[config.mk]
export PLATFORM = ihp-sg13g2
export DESIGN_NAME = reg_file_flat
export DESIGN_NICKNAME = d
export VERILOG_FILES = /design/src/rtl/reg_file_pkg.sv /design/src/rtl/reg_file_if.sv /design/src/rtl/reg_file.sv /design/src/flat_wrapper.sv
export SDC_FILE = /design/constraint.sdc
export NUM_CORES = 2
export LEC_CHECK = 0
export BUFFER_PORTS_ARGS = -buffer_cell sg13g2_buf_2
export CORE_ASPECT_RATIO = 0.7
export CORE_UTILIZATION = 25
export DETAILED_ROUTE_END_ITERATION = 8
export MAX_ROUTING_LAYER = Metal4
export PLACE_DENSITY = 0.49
export SYNTH_ARGS = -nofsm -noshare
export SYNTH_HDL_FRONTEND = slang
export SYNTH_SLANG_ARGS = --single-unit
[constraint.sdc]
create_clock -name clk -period 1.3 [get_ports clk]
set_input_delay 0.195 -clock clk [delete_from_list [all_inputs] [get_ports clk]]
set_output_delay 0.195 -clock clk [all_outputs]
set_load 0.01 [all_outputs]
[src/rtl/reg_file_pkg.sv]
// Shared widths and types for the integer register file.
package reg_file_pkg;
  localparam int unsigned XLEN       = 32;
  localparam int unsigned NUM_REGS   = 32;
  localparam int unsigned REG_ADDR_W = $clog2(NUM_REGS);

  typedef logic [REG_ADDR_W-1:0] reg_addr_t;
  typedef logic [XLEN-1:0]       word_t;

  localparam reg_addr_t ZERO_REG = '0;
endpackage

[src/rtl/reg_file_if.sv]
// Write-port and read-port bundle of the register file, with driver, DUT and monitor views.
interface reg_file_if;
  import reg_file_pkg::*;

  logic      wr_en;
  reg_addr_t wr_reg;
  word_t     wr_data;
  reg_addr_t rd_reg_1;
  reg_addr_t rd_reg_2;
  word_t     rd_data_1;
  word_t     rd_data_2;

  modport master (
    output wr_en, wr_reg, wr_data, rd_reg_1, rd_reg_2,
    input  rd_data_1, rd_data_2
  );

  modport slave (
    input  wr_en, wr_reg, wr_data, rd_reg_1, rd_reg_2,
    output rd_data_1, rd_data_2
  );

  modport monitor (
    input wr_en, wr_reg, wr_data, rd_reg_1, rd_reg_2, rd_data_1, rd_data_2
  );
endinterface

[src/rtl/reg_file.sv]
// 32 x XLEN RISC-V integer register file: two combinational reads, one synchronous write, x0 tied to zero.
// Optional write-to-read forwarding is enabled by defining RF_BYPASS_EN.
module reg_file #(
  parameter int unsigned XLEN     = reg_file_pkg::XLEN,
  parameter int unsigned NUM_REGS = reg_file_pkg::NUM_REGS,
  parameter int unsigned ADDR_W   = $clog2(NUM_REGS)
) (
  input  logic       clk,
  input  logic       rst,
  reg_file_if.slave  bus
);

  logic [XLEN-1:0] regs_q [NUM_REGS];
  logic [XLEN-1:0] regs_d [NUM_REGS];
  logic            wr_ok;

  assign wr_ok = bus.wr_en && (bus.wr_reg != ADDR_W'(0));

  always_comb begin
    regs_d = regs_q;
    if (wr_ok) regs_d[bus.wr_reg] = bus.wr_data;
  end

  // Reset wins over a simultaneous write, so the pending write is dropped.
  always_ff @(posedge clk) begin
    if (rst) begin
      for (int unsigned i = 0; i < NUM_REGS; i++) regs_q[i] <= '0;
    end else begin
      regs_q <= regs_d;
    end
  end

  always_comb begin
    bus.rd_data_1 = (bus.rd_reg_1 == ADDR_W'(0)) ? '0 : regs_q[bus.rd_reg_1];
    bus.rd_data_2 = (bus.rd_reg_2 == ADDR_W'(0)) ? '0 : regs_q[bus.rd_reg_2];
`ifdef RF_BYPASS_EN
    // wr_ok already excludes x0, so forwarding can never break the zero rule.
    if (!rst && wr_ok && (bus.rd_reg_1 == bus.wr_reg)) bus.rd_data_1 = bus.wr_data;
    if (!rst && wr_ok && (bus.rd_reg_2 == bus.wr_reg)) bus.rd_data_2 = bus.wr_data;
`endif
  end

endmodule

[src/flat_wrapper.sv]
// flat-port wrapper written by rule: the top's interface ports become plain ports
module reg_file_flat 
#(
  parameter int unsigned XLEN     = reg_file_pkg::XLEN,
  parameter int unsigned NUM_REGS = reg_file_pkg::NUM_REGS,
  parameter int unsigned ADDR_W   = $clog2(NUM_REGS)
)
  (clk, rst, bus_wr_en, bus_wr_reg, bus_wr_data, bus_rd_reg_1, bus_rd_reg_2, bus_rd_data_1, bus_rd_data_2);
  reg_file_if bus_i ();
  input  logic clk;
  input  logic rst;
  input wire logic [$bits(bus_i.wr_en)-1:0] bus_wr_en;
  input wire logic [$bits(bus_i.wr_reg)-1:0] bus_wr_reg;
  input wire logic [$bits(bus_i.wr_data)-1:0] bus_wr_data;
  input wire logic [$bits(bus_i.rd_reg_1)-1:0] bus_rd_reg_1;
  input wire logic [$bits(bus_i.rd_reg_2)-1:0] bus_rd_reg_2;
  output wire logic [$bits(bus_i.rd_data_1)-1:0] bus_rd_data_1;
  output wire logic [$bits(bus_i.rd_data_2)-1:0] bus_rd_data_2;
  assign bus_i.wr_en = bus_wr_en;
  assign bus_i.wr_reg = bus_wr_reg;
  assign bus_i.wr_data = bus_wr_data;
  assign bus_i.rd_reg_1 = bus_rd_reg_1;
  assign bus_i.rd_reg_2 = bus_rd_reg_2;
  assign bus_rd_data_1 = bus_i.rd_data_1;
  assign bus_rd_data_2 = bus_i.rd_data_2;
  reg_file #(.XLEN(XLEN), .NUM_REGS(NUM_REGS), .ADDR_W(ADDR_W)) u_core (.clk(clk), .rst(rst), .bus(bus_i));
endmodule
==> impl_metrics.py <==
metrics = {
    "sta": {
        "min_period_ns": 1.784,
        "finalMaxSlewViolations": 0,
        "setup_violations": 64,
        "skew_ns": 0,
        "finalWorstSetupSlack_ns": -0.4840,
        "hold_ws_ns": 0.09290,
        "fin_setup_tns_ns": -20.95,
        "finalHoldViolCount": 0,
        "rsz0062_at_grt": "true",
        "fmax_mhz": 560.5,
        "maxSlewHeadroom_pct": 85.18,
        "drv_fanout": 0,
        "worstMarginPinSlew_ns": 0.3716,
        "fin_crit_sh_pct": 137.2,
    },
    "run": {
        "maxCapViolations": 0,
    },
    "floorplanning": {
        "nWellTaps": 0,
        "dieHeight_um": 600.8,
        "fp.dieW_um": 843.3,
        "die_area_um2": 506700,
        "start_util_pct": 25.13,
        "rows": 149,
        "core_um2": 455000,
        "io_pins": 114,
    },
    "clock_tree": {
        "cts_buffers": 165,
        "clkSinkCount": 992,
        "clkTransAtPathRegs_ns": 0.03,
        "clk_latency_ns": 0.38,
        "h-tree-depth": 5,
        "cts_buffer_depth": 4,
        "root_buffer": "buf_16",
        "cts_tree": "done",
    },
    "logic_synthesis": {
        "synth_compound_area_share_pct": 12.29,
        "ys_seq_area_share_pct": 42.51,
        "syn_avg_cell_area_um2": 18.95,
        "muxShareOfSynthArea_pct": 17.90,
        "synth-seq-cells": 992,
        "yosys.area_share.simple_pct": 17.06,
        "synthesis.area_um2": 114300,
        "netlist-cell-type-count": 34,
        "synth_comb_area_leader": "multiplexers",
        "synthCells": 6033,
        "synthXorXnorAreaFrac_pct": 0,
        "yosysWarningCount": 1,
        "ys.flop_type": "dfrbpq_1",
    },
    "layout": {
        "final-seq-area_um2": 48880,
        "area_delta_synth_final_pct": 29.47,
        "largestRegisters": "u_core.regs_q: 992 flops",
        "top_register": "u_core.regs_q",
        "num-nets-final": 8325,
        "drive_gt1_share_pct": 29.81,
        "largest_reg_flops": 992,
        "fillers": 29034,
        "layout_common_cells": "1385 x nand2_1, 992 x tiehi, 835 x dfrbpq_1",
        "final_common_cell": "nand2_1",
        "multi_input_area_um2": 54420,
    },
    "critical_path": {
        "crit_path_end_kind": "output port",
        "worstPathMaxFanout": 8,
        "start_kind": "input port",
        "worstRegToRegCells": 5,
        "worstPathRequired_ns": 1.11,
        "reg2reg_slack_ns": 0.67,
        "crit_type": "input port to output port",
        "arrival_ns": 1.59,
    },
    "drt": {
        "ant_nets": 0,
        "drt-pass1-iter-count": 5,
        "wl_um": 396600,
        "wl_per_cell_um": 47.90,
        "dr_total_vias": 52297,
        "drc": 0,
        "drt_iter0_markers": 3019,
        "vias_per_cell": 6.317,
    },
    "hold_path": {
        "hold_class": "input port to register",
        "holdPathStages": 3,
    },
    "power": {
        "switching_power_mw": 14.53,
        "leakagePower_nw": 20320,
        "pwr-share-clk_pct": 37.6,
        "powerDensity_nw_per_um2": 533.7,
        "p_int_mw": 64.46,
        "p_seq_share_pct": 52.9,
        "combPwrFrac_pct": 9.5,
        "vdd_drop_max_uv": 47260,
        "p_total_mw": 79.01,
        "sw_frac_of_total_pct": 18.39,
    },
    "placement": {
        "gp_congestion": 0.6247,
        "dpl.hpwl_um": 314500,
        "port_buffers": 113,
    },
    "run_status": {
        "violations": "setup timing",
        "status": "finished, violations left",
    },
    "global_route": {
        "grt_max_degree": 9,
        "grt_usage_pct": 13.43,
        "gr-total-overflow": 0,
        "grt_pass1_wl_um": 536200,
        "grt_pass1_vias": 54829,
        "antenna_found_initial": 9,
    },
}
-- metal layers --
layer / global-route usage, % / up-vias / wire length (um)
Metal5: - / - / 0
Metal4: 0.1905 / 0 / 10030
Metal3: 19.54 / 1236 / 216400
Metal2: 19.08 / 25427 / 170100
Metal1: - / 25634 / -
-- critical path, stage by stage --
cell     delay [ns]
buf_16         0.06
buf_16         0.08
buf_16         0.09
buf_16         0.09
buf_16         0.08
buf_16         0.07
mux4_1         0.19
mux2_1         0.11
o21ai_1        0.11
o21ai_1        0.22
buf_4          0.18
buf_8          0.08
-- power by group through the flow --
stage          Sequential (mW)  Clock [mW]  Combinational [mW]
5_1_grt                   41.8        30.8                7.89
2_1_floorplan             42.0           0                3.95
6_report                  41.8        29.7                7.52
3_3_place_gp              42.1           0                6.69
4_1_cts                   41.8        29.5                7.29
3_5_place_dp              42.1           0                6.71
-- synthesized netlist by cell type, drive strengths merged, types with 33 or more instances --
library cell,count,area [um2]
a221oi,53,769.3
a21oi,1057,11130
o21ai,78,707.6
a22oi,128,1389
mux4,417,15890
mux2,252,4572
nand2b,56,513.5
nand2,2058,17270
nor2,73,591.5
nand3,33,299.4
buf,729,11620
dfrbpq,992,48600
-- worst paths after layout --
| check | startpoint | end |
|---|---|---|
| worst max register to register | u_core.regs_q[314] | u_core.regs_q[314] |
| worst min register to register | u_core.regs_q[537] | u_core.regs_q[537] |
| worst min-delay path | bus_wr_data[21] | u_core.regs_q[501] |
| worst max-delay path | bus_rd_reg_2[0] | bus_rd_data_2[0] |
-- kinds of logic (layout without fill, tap and decap cells) --
kind of cell	Yosys count	in the layout
buffers and inverters	745	1998
AND/OR/NAND/NOR	2306	2306
AO/OA/AOI/OAI	1320	1320
other	1	994
multiplexers	669	669
flip-flops	992	992
-- through the flow --
stage | setup WS, ns | area (um2) | utilization [%] | std cells
6_report | -0.4840 | 148000 | 32.53 | 8279
5_1_grt | -0.6606 | 148000 | 32.53 | 8279
4_1_cts | -0.6128 | 146800 | 32.26 | 8236
3_5_place_dp | -0.9151 | 134600 | 29.57 | 7958
3_3_place_gp | -0.9363 | 134500 | 29.56 | 7951
2_1_floorplan | 0.04660 | 121500 | - | 7024
-- final cells by class --
type | instances | share of cell area [%]
Tie cell | 992 | 4.864
Inverter | 16 | 0.07722
Timing Repair Buffer | 1813 | 20.08
Clock buffer | 169 | 5.179
Multi-Input combinational cell | 4295 | 36.77
Sequential cell | 992 | 33.02
Antenna cell | 2 | 0.007354
-- what timing repair did --
item | CTS | global route
resized for setup | 460 | 159
endpoints found under the setup margin | 64 | 64
pin swaps | 174 | 116
setup buffers | 105 | 57
hold buffers | 26 | 0
endpoints found under the hold margin | 61 | 0
(Power assumes the default switching activity.)
